===== config.mk =====
export PLATFORM = ihp-sg13g2
export DESIGN_NAME = pipelined_cla_adder
export DESIGN_NICKNAME = d
export VERILOG_FILES = /design/src/rtl/pipelined_cla_adder.sv
export SDC_FILE = /design/constraint.sdc
export NUM_CORES = 1
export LEC_CHECK = 0
export ABC_AREA = 1
export BUFFER_PORTS_ARGS = -buffer_cell sg13g2_buf_2
export CORE_ASPECT_RATIO = 1.25
export CORE_UTILIZATION = 60
export CTS_CLUSTER_DIAMETER = 60
export DETAILED_ROUTE_END_ITERATION = 12
export PLACE_DENSITY = 0.9
export SLEW_MARGIN = 20
export SYNTH_ARGS = -nofsm -noshare
export SYNTH_HDL_FRONTEND = slang
export SYNTH_SLANG_ARGS = --single-unit
export TNS_END_PERCENT = 100

===== constraint.sdc =====
create_clock -name clk -period 14.9 [get_ports clk]
set_input_delay 0.745 -clock clk [delete_from_list [all_inputs] [get_ports clk]]
set_output_delay 0.745 -clock clk [all_outputs]
set_load 0.02 [all_outputs]

===== src/rtl/pipelined_cla_adder.sv =====
// Pipelined carry-lookahead adder/subtractor, STAGES segments of WIDTH/STAGES bits,
// valid/ready on both sides. Define CLA_SATURATE_EN to clamp signed overflow at the output.
module pipelined_cla_adder #(
  parameter int WIDTH  = 32,
  parameter int STAGES = 4
) (
  input  logic             clk,
  input  logic             rst,
  input  logic             in_valid,
  output logic             in_ready,
  input  logic [WIDTH-1:0] a,
  input  logic [WIDTH-1:0] b,
  input  logic             cin,
  input  logic             sub,
  output logic             out_valid,
  input  logic             out_ready,
  output logic [WIDTH-1:0] sum,
  output logic             cout,
  output logic             overflow
);

  localparam int SEG = WIDTH / STAGES;

  // Index j holds register Rj: operands, partial sum and carry into segment j.
  logic [WIDTH-1:0] a_r [STAGES];
  logic [WIDTH-1:0] b_r [STAGES];
  logic [WIDTH-1:0] s_r [STAGES];
  logic [STAGES-1:0] c_r;
  logic [STAGES-1:0] v_r;

  logic [WIDTH-1:0] sum_r;
  logic             cout_r;
  logic             ovf_r;
  logic             vout_r;

  logic [WIDTH-1:0] sn [STAGES];
  logic [STAGES-1:0] cn;
  logic [STAGES:0]   ld;
  logic [WIDTH-1:0]  fin_s;
  logic              fin_ov;

  // Flattened lookahead: every carry is an OR of generate/propagate product terms.
  function automatic logic [SEG:0] lookahead(input logic [SEG-1:0] p,
                                             input logic [SEG-1:0] g,
                                             input logic           c0);
    logic [SEG:0] c;
    logic         term;
    c    = '0;
    c[0] = c0;
    for (int i = 0; i < SEG; i++) begin
      term = c0;
      for (int m = 0; m <= i; m++) term = term & p[m];
      c[i+1] = term;
      for (int j = 0; j <= i; j++) begin
        term = g[j];
        for (int m = j + 1; m <= i; m++) term = term & p[m];
        c[i+1] = c[i+1] | term;
      end
    end
    return c;
  endfunction

  // Segment resolution for every stage.
  always_comb begin : seg_logic
    logic [SEG-1:0] p;
    logic [SEG-1:0] g;
    logic [SEG:0]   cc;
    p  = '0;
    g  = '0;
    cc = '0;
    cn = '0;
    for (int j = 0; j < STAGES; j++) begin
      p     = a_r[j][j*SEG +: SEG] ^ b_r[j][j*SEG +: SEG];
      g     = a_r[j][j*SEG +: SEG] & b_r[j][j*SEG +: SEG];
      cc    = lookahead(p, g, c_r[j]);
      sn[j] = s_r[j];
      sn[j][j*SEG +: SEG] = p ^ cc[SEG-1:0];
      cn[j] = cc[SEG];
    end
  end

  // A register may load unless it and everything downstream is full and the sink stalls.
  always_comb begin : load_logic
    logic full_tail;
    ld         = '0;
    full_tail  = vout_r;
    ld[STAGES] = ~vout_r | out_ready;
    for (int j = STAGES - 1; j >= 0; j--) begin
      full_tail = full_tail & v_r[j];
      ld[j]     = ~full_tail | out_ready;
    end
  end

  // Overflow uses the captured b_eff sign; clamping happens before the output register.
  always_comb begin
    fin_ov = (a_r[STAGES-1][WIDTH-1] == b_r[STAGES-1][WIDTH-1]) &
             (sn[STAGES-1][WIDTH-1] != a_r[STAGES-1][WIDTH-1]);
`ifdef CLA_SATURATE_EN
    if (fin_ov) begin
      fin_s = a_r[STAGES-1][WIDTH-1] ? {1'b1, {(WIDTH-1){1'b0}}}
                                     : {1'b0, {(WIDTH-1){1'b1}}};
    end else begin
      fin_s = sn[STAGES-1];
    end
`else
    fin_s = sn[STAGES-1];
`endif
  end

  // Pipeline registers; data only moves with a valid token to limit toggling.
  always_ff @(posedge clk or posedge rst) begin
    if (rst) begin
      for (int j = 0; j < STAGES; j++) begin
        a_r[j] <= '0;
        b_r[j] <= '0;
        s_r[j] <= '0;
      end
      c_r    <= '0;
      v_r    <= '0;
      sum_r  <= '0;
      cout_r <= 1'b0;
      ovf_r  <= 1'b0;
      vout_r <= 1'b0;
    end else begin
      if (ld[0]) begin
        v_r[0] <= in_valid;
        if (in_valid) begin
          a_r[0] <= a;
          b_r[0] <= sub ? ~b : b;
          s_r[0] <= '0;
          c_r[0] <= sub | cin;
        end
      end
      for (int j = 1; j < STAGES; j++) begin
        if (ld[j]) begin
          v_r[j] <= v_r[j-1];
          if (v_r[j-1]) begin
            a_r[j] <= a_r[j-1];
            b_r[j] <= b_r[j-1];
            s_r[j] <= sn[j-1];
            c_r[j] <= cn[j-1];
          end
        end
      end
      if (ld[STAGES]) begin
        vout_r <= v_r[STAGES-1];
        if (v_r[STAGES-1]) begin
          sum_r  <= fin_s;
          cout_r <= cn[STAGES-1];
          ovf_r  <= fin_ov;
        end
      end
    end
  end

  assign in_ready  = ld[0];
  assign out_valid = vout_r;
  assign sum       = sum_r;
  assign cout      = cout_r;
  assign overflow  = ovf_r;

endmodule


* Word-level counts from Yosys, hierarchy flattened *
Cells that the tools add are included.

word-level totals
  flip-flop bits (word level) = 347
  input bits = 70
  output and inout port bits = 36
  logic and storage cells = 348

cells by class
  equal/unequal tests = 2
  multiplexer cells = 1
  bitwise operators = 317
  reductions and logical operators = 5

operators with widths
  operator             number
  bitwise OR 1 bit     150
  AND 1 bit            149
  bitwise XOR 8 bit    8
  AND 8 bit            4
  two-way mux 32 bit   1
  inverter 32 bit      1
  AND reduction 2 bit  5
  inverter 1 bit       5
  equality test 1 bit  1
  != test 1 bit        1

* Longest topological paths before layout *
Gate-level depths: netlist of run 1.

  word-level depth = 18
  gate-level depth with buffers = 17
  gate-level depth less buffers = 17

* Worst setup path after synthesis of run 1 *
Ideal clock, no wire load.

  path kind = input port to output port
  start = input out_ready
  end = output in_ready
  data arrival time = 1208 ps
  data required time = 14155 ps
  slack = 12947 ps
  stages = 7
  path buffers = 0
  cells stage by stage = nand2b_2 nor2_2 inv_1 nor2_2 inv_2 nor2_2 nand2_2

on the way
  longest elaborated chain between the ends = 1

RTL lines
  what              RTL line  text
  from (decl)       16        input logic out_ready,
  bitwise OR 1 bit  90        ld[j] = ~full_tail | out_ready;
  to (decl)         10        output logic in_ready,

Every way passes these cells.

* Final worst setup path of run 1 *
  start = input out_ready
  end = register a_r[119] in the netlist's numbering

on the way
  longest elaborated chain between the ends = 2

RTL lines
  what                             RTL line  text
  bitwise OR 1 bit                 90
  AND reduction 2 bit (no line)    n/a
  to (signal, indexed assignment)  138       a_r[j] <= a_r[j-1];
  to (decl)                        25        logic [WIDTH-1:0] a_r [STAGES];

Every way passes these cells.
A chain may end at the register's enable or synchronous reset.

==> metrics.txt, run 1 <==
status=completed; flop and latch count out of synthesis=251; antenna diode count=0; count of buffer and inverter cells on the critical path=8; chip width=198 um; synth unique cells=29; Metal3 layer wire length in the routed design=12.6 mm; Ports=106; CP max stage delay=0.20 ns; root buffer selected by CTS=sg13g2_buf_8; # resized after CTS=0; Hold Buf Count CTS=0; half-perimeter wire length after placement=22.6 mm; CTS tree=done; Metal2 wire length=17.1 mm; hold violation total from the final report=0; Synthesis Warnings=1; switch share=0.232; arrival time worst endpoint=2.64 ns; violation count after the first detailed-routing iteration=395; slew of the pin with the lowest slew margin=0.257 ns; power density over cell area=106 mW/mm2; Syn Inst Count=982; vias per inst=5.97; IR drop worst, VDD=2.51 mV; area grow syn2layout=14.0%; Die ar.=0.0472 mm2; portion of total power attributed to combinational logic=0.213; series of cell instances along the critical path=buf_2 > nand2b_2 > nor2_2 > inv_1 > nor2_2 > inv_2 > nor2_2 > nand2_2 > nand2_1 > buf_1 > buf_1 > buf_1 > buf_1 > buf_1 > nor2_1 > a21oi_1; hold_ws=0.285 ns; area inside the core boundary=0.0325 mm2; number of buffers between clock root and the deepest sink=3; routed length per instance=25.5 um; reported max-cap violation count=0; via count of the first global-routing pass=7285; Post-Syn Nets=1052; area fraction of the dominant cell type after synthesis=0.618; Worst Setup Start Kind=input pin; unrepaired setup endpoints after global routing=no; Nets=1255; largest net degree at the start of global routing=9; post-CTS setup buffer count=0; first-pass GRT wire length=48.5 mm; setup violation total in the final timing report=0; well tap count=0; count of antenna-violating nets left after detailed routing=0; final sum of negative setup slack=0 ns; DRC errors left=0; proportion of layout cells with a drive suffix above 1=0.178; Max Freq=401 MHz; relative contribution of the clock network to total power=0.229; final-report max-slew violation count=0; share of the clock period used by the worst path=0.167; total routed wirelength=30.2 mm; total number of vias=7068; critical path fanouts, max=8; synthesized area=0.0199 mm2; total global routing overflow=0; clock-pin slew on the worst setup and hold paths=0.02 ns; worst skew pair latency=0.28 ns; Leakage Power=0.813 uW; library cell contributing the largest single delay on the critical path=sg13g2_buf_1; routed wire length on Metal4=547 um; CP top delay family=buffers and inverters; die boundary height=239 um; clock tree skew after final layout=0.00345 ns; WP data required=15.05 ns; initial antenna violation count=0; largest area contributor in the synthesized netlist=sg13g2_dfrbpq_1; synth top area cells=sg13g2_dfrbpq_1 62%, sg13g2_mux2_1 8.2%, sg13g2_nand2_1 4.5%; type of the tightest min-delay check=register to register; sink count of the clock tree=251; combined global-route utilization of all metal layers=0.0860; CTS Buf Count=41; final standard cell utilization of the core=0.698; remaining max-slew budget at the tightest pin=0.897; net load switching power=556 uW; total of buffers placed on input and output ports=105; total cell area at the placement stage=0.0210 mm2; final instance area=0.0227 mm2; capturing element type of the critical path=register; type of the setup path with the least slack=input pin to register; share of total power in sequential cells=0.558; Fillers=1304; sequential-to-total area share from yosys stat=0.618; placer's final routability congestion estimate=0.512; most numerous cell on the critical path=sg13g2_buf_1; row cnt=53; Post-Syn Area per Cell=20.3 um2; minimum clock period=2.49 ns; Internal Pwr Total=1840 uW; number of H-tree levels=3; pins over their fanout limit=0; effective utilization at floorplan=0.612; drt first pass iters=5
[layout by cell type, fill, tap and decap left out, types with 3 or more instances in the layout]
master | netlist | final
sg13g2_dfrbpq_1 | 251 | 251
sg13g2_nand2_1 | 123 | 123
sg13g2_buf_2 | 10 | 105
sg13g2_buf_1 | 21 | 103
sg13g2_mux2_1 | 90 | 90
sg13g2_nor2_1 | 85 | 85
sg13g2_a21oi_1 | 85 | 85
sg13g2_o21ai_1 | 70 | 70
sg13g2_inv_1 | 59 | 59
sg13g2_xnor2_1 | 55 | 55
sg13g2_nand2_2 | 46 | 46
sg13g2_buf_16 | 1 | 33
sg13g2_xor2_1 | 25 | 25
sg13g2_nand3_1 | 14 | 14
sg13g2_buf_8 | 11 | 9
sg13g2_inv_2 | 7 | 7
sg13g2_nor2_2 | 5 | 5
sg13g2_nand2b_1 | 5 | 5
sg13g2_a21oi_2 | 3 | 3
sg13g2_a22oi_1 | 3 | 3
[cell usage after synthesis]
master           number
sg13g2_dfrbpq_1     251
sg13g2_nand2_1      123
sg13g2_mux2_1        90
sg13g2_a21oi_1       85
sg13g2_nor2_1        85
sg13g2_o21ai_1       70
sg13g2_inv_1         59
sg13g2_xnor2_1       55
sg13g2_nand2_2       46
sg13g2_xor2_1        25
sg13g2_buf_1         21
sg13g2_nand3_1       14
sg13g2_buf_8         11
sg13g2_buf_2         10
sg13g2_inv_2          7
sg13g2_buf_4          5
sg13g2_nand2b_1       5
sg13g2_nor2_2         5
sg13g2_a21oi_2        3
sg13g2_a22oi_1        3
sg13g2_a21o_1         1
sg13g2_and2_1         1
sg13g2_buf_16         1
sg13g2_inv_4          1
sg13g2_inv_8          1
sg13g2_nand2b_2       1
sg13g2_nor2b_1        1
sg13g2_nor3_1         1
sg13g2_or2_1          1
[per-stage QoR]
step | power [uW] | cells | setup WS (ns)
CTS | 2410 | 1184 | 12.44
finish | 2400 | 1184 | 12.41
global route | 2500 | 1184 | 12.29
floorplan | 1720 | 982 | 9.71
global placement | 1810 | 1142 | 12.42
detailed placement | 1850 | 1142 | 12.23
[per-layer routing]
metal   GRT usage  up-vias  share of wire
Metal4          0        0          0.018
Metal5          0        -              0
Metal3      0.128      102           0.42
Metal2      0.226     3151           0.57
Metal1          -     3815              -
[cell type report]
class	count	area, um2	share of cell area
inverters	68	401	0.0177
flip-flops and latches	251	12300	0.542
repair buffers	208	1700	0.0749
clock buffers	42	1710	0.0753
multi-input cells	615	6580	0.290
[path summary, 6_finish.rpt]
path	start	to	slack, ns	cells past startpoint
max	out_ready	a_r[119]	12.41	16
min	b_r[108]	b_r[108]	0.29	2
max reg2reg	out_valid	a_r[119]	12.79	15
min reg2reg	b_r[108]	b_r[108]	0.29	2
max in group asynchronous	rst	a_r[119]	12.91	7
min in group asynchronous	rst	fin_s[4]	0.81	2
[flip-flops by register name, summed over array words and instances (netlist names)]
name and count:
fin_s 24, v_r 4, s_r 24, cout 1
overflow 1, b_r 80, a_r 80, out_valid 1
c_r 4, sum 32
[power by group through the flow]
stage	clock [uW]	sequential [uW]	combinational, uW
floorplan	0	1350	368
global placement	0	1330	479
detailed placement	0	1340	504
CTS	552	1340	517
global route	574	1360	570
finish	549	1340	512
[cell families (layout without fill, tap and decap cells)]
family,Yosys count,in the layout,synth area share
xor+xnor,80,80,0.0584
flops,251,251,0.618
simple gates,283,283,0.115
compound gates,162,162,0.0751
mux,90,90,0.0821
buf+inv,116,318,0.0513
[worst min-delay path: stages, from the launching register on]
cell             delay, ns
sg13g2_dfrbpq_1       0.17
sg13g2_nand2_1        0.04
sg13g2_o21ai_1        0.04
No activity file was read; power rests on OpenSTA's default activity.
==> run 2, diff against run 1 <==
--- a/config.mk
+++ b/config.mk
@@ -8,10 +8,10 @@
 export ABC_AREA = 1
 export BUFFER_PORTS_ARGS = -buffer_cell sg13g2_buf_2
 export CORE_ASPECT_RATIO = 1.25
-export CORE_UTILIZATION = 60
+export CORE_UTILIZATION = 58
 export CTS_CLUSTER_DIAMETER = 60
 export DETAILED_ROUTE_END_ITERATION = 12
-export PLACE_DENSITY = 0.9
+export PLACE_DENSITY = 0.87
 export SLEW_MARGIN = 20
 export SYNTH_ARGS = -nofsm -noshare
 export SYNTH_HDL_FRONTEND = slang
==> constraint.sdc (replaced) <==
create_clock -name clk -period 2.3 [get_ports clk]
set_input_delay 0.115 -clock clk [delete_from_list [all_inputs] [get_ports clk]]
set_output_delay 0.115 -clock clk [all_outputs]
set_load 0.02 [all_outputs]
==> metrics.txt, run 2 (same netlist as run 1, synthesis figures left out) <==
status=completed (unchanged); CTS Buf Count=41 (unchanged); Ports=106 (unchanged); arrival time worst endpoint=1.77 ns (was 2.64 ns); type of the tightest min-delay check=input pin to register (was register to register); capturing element type of the critical path=register (unchanged); sink count of the clock tree=251 (unchanged); initial antenna violation count=0 (unchanged); Worst Setup Start Kind=register (was input pin); final sum of negative setup slack=0 ns (unchanged); clock tree skew after final layout=0.00429 ns (was 0.00345 ns); count of cells along the worst hold path=3 (was 2); cell depth of the worst flop-to-flop path=13 (was 15); vias per inst=5.80 (was 5.97); Nets=1279 (was 1255); area inside the core boundary=0.0337 mm2 (was 0.0325 mm2); remaining max-slew budget at the tightest pin=0.900 (was 0.897); antenna diode count=0 (unchanged); final-report max-slew violation count=0 (unchanged); CTS tree=done (unchanged); clock-pin slew on the worst setup and hold paths=0.02 ns (about the same); # resized after CTS=0 (unchanged); total routed wirelength=29.7 mm (was 30.2 mm); well tap count=0 (unchanged); drt first pass iters=4 (was 5); total of buffers placed on input and output ports=105 (unchanged); series of cell instances along the critical path=nand2b_2 > nor2_2 > inv_1 > nor2_2 > inv_2 > nor2_2 > nand2_2 > nand2_1 > buf_1 > buf_1 > buf_1 > nand2_1 > o21ai_1 (was buf_2 > nand2b_2 > nor2_2 > inv_1 > nor2_2 > inv_2 > nor2_2 > nand2_2 > nand2_1 > buf_1 > buf_1 > buf_1 > buf_1 > buf_1 > nor2_1 > a21oi_1); power after layout=15500 uW (was 2400 uW); worst hold path startpoint=a[11] (was b_r[108]); most frequent cells in the layout=251 x sg13g2_dfrbpq_1, 123 x sg13g2_nand2_1, 110 x sg13g2_buf_2, 104 x sg13g2_buf_1, 90 x sg13g2_mux2_1 (was 251 x sg13g2_dfrbpq_1, 123 x sg13g2_nand2_1, 105 x sg13g2_buf_2, 103 x sg13g2_buf_1, 90 x sg13g2_mux2_1); pins over their fanout limit=0 (unchanged); Leakage Power=0.863 uW (was 0.813 uW); via count of the first global-routing pass=7126 (was 7285); total number of vias=7001 (was 7068); violation count after the first detailed-routing iteration=326 (was 395); hold_ws=0.0173 ns (was 0.285 ns); area grow syn2layout=15.8% (was 14.0%); Max Freq=613 MHz; count of antenna-violating nets left after detailed routing=0 (unchanged); capture point of the worst reg-to-reg path=b_r[98] (was a_r[119]); post-CTS setup buffer count=0 (unchanged); root buffer selected by CTS=sg13g2_buf_8 (unchanged); Die ar.=0.0486 mm2 (was 0.0472 mm2); DRC errors left=0 (unchanged); reported max-cap violation count=0 (unchanged); number of H-tree levels=3 (unchanged); largest net degree at the start of global routing=9 (unchanged); half-perimeter wire length after placement=22.2 mm (was 22.6 mm); chip width=201 um (was 198 um); IR drop worst, VDD=13.1 mV (was 2.51 mV); row cnt=54 (was 53); setup violation total in the final timing report=0 (unchanged); CP max stage delay=0.19 ns (was 0.20 ns); type of the setup path with the least slack=register to register (was input pin to register); power density over cell area=673 mW/mm2 (was 106 mW/mm2); share of the clock period used by the worst path=0.709; worst flop-to-flop path startpoint=out_valid (unchanged); proportion of layout cells with a drive suffix above 1=0.180 (was 0.178); routed length per instance=24.6 um (was 25.5 um); WP data required=2.44 ns (was 15.05 ns); hold violation total from the final report=0 (unchanged); library cell contributing the largest single delay on the critical path=sg13g2_dfrbpq_1 (was sg13g2_buf_1); number of buffers between clock root and the deepest sink=3 (unchanged); count of buffer and inverter cells on the critical path=5 (was 8); Hold Buf Count CTS=11 (was 0); combined global-route utilization of all metal layers=0.0820 (was 0.0860); slew of the pin with the lowest slew margin=0.250 ns (was 0.257 ns); die boundary height=242 um (was 239 um); reg-to-reg slack, setup=0.67 ns (was 12.79 ns); CP top delay family=simple AND/OR/NAND/NOR gates (was buffers and inverters); effective utilization at floorplan=0.590 (was 0.612); first-pass GRT wire length=47.2 mm (was 48.5 mm); unrepaired setup endpoints after global routing=no (unchanged); placer's final routability congestion estimate=0.494 (was 0.512); leading cell type in the layout, fill and taps excluded=sg13g2_dfrbpq_1 (unchanged); Hold Crit Endpoint=a_r[107] (was b_r[108]); total global routing overflow=0 (unchanged); worst skew pair latency=0.28 ns (about the same); minimum clock period=1.63 ns; critical path fanouts, max=8 (unchanged)
==> run 2: cell count changes in the layout (fill, tap and decap cells not counted), sizes merged <==
cell         previous run  this run
dlygate4sd3             0        18
buf                   250       256
==> run 2: worst max-delay path by stage <==
stage	startpoint	end	cells past startpoint
global placement	out_ready	c_r[0]	14
detailed placement	out_ready	b_r[98]	14
floorplan	rst	a_r[100]	1
global route	out_valid	b_r[98]	13
CTS	out_valid	b_r[98]	13
finish	out_valid	b_r[98]	13
==> run 2: per-layer routing <==
metal,vias to the layer above,routed length [um],global-route usage,part of all wire
Metal1,3862,-,-,-
Metal2,3064,16800,0.213,0.57
Metal3,75,12500,0.123,0.42
Metal4,0,420,0.000723,0.014
Metal5,-,0,0,0
==> run 2: worst min-delay path, cell delays in order <==
cell and delay [ns]:
sg13g2_buf_2 0.06, sg13g2_nor2_1 0.06, sg13g2_a21oi_1 0.03
==> run 2: metrics by stage <==
stage	utilization	cell area (um2)	instances	worst slack, ns
floorplan	-	19900	982	0.874
global placement	0.624	21000	1148	0.739
detailed placement	0.624	21000	1148	0.679
CTS	0.680	22900	1201	0.644
global route	0.683	23000	1208	0.520
finish	0.683	23000	1208	0.670
==> run 2: layout make-up <==
type | count | area, um2
clock buffers | 42 | 1710
fillers | 1417 | 10700
inverters | 68 | 406
multi-input cells | 615 | 6580
flip-flops and latches | 251 | 12300
repair buffers | 232 | 2050
==> run 2: power by group <==
| group | internal [uW] | switching, uW |
|---|---|---|
| clock network | 2370 | 1170 |
| registers | 8040 | 630 |
| logic | 1540 | 1740 |
| total | 12000 | 3540 |
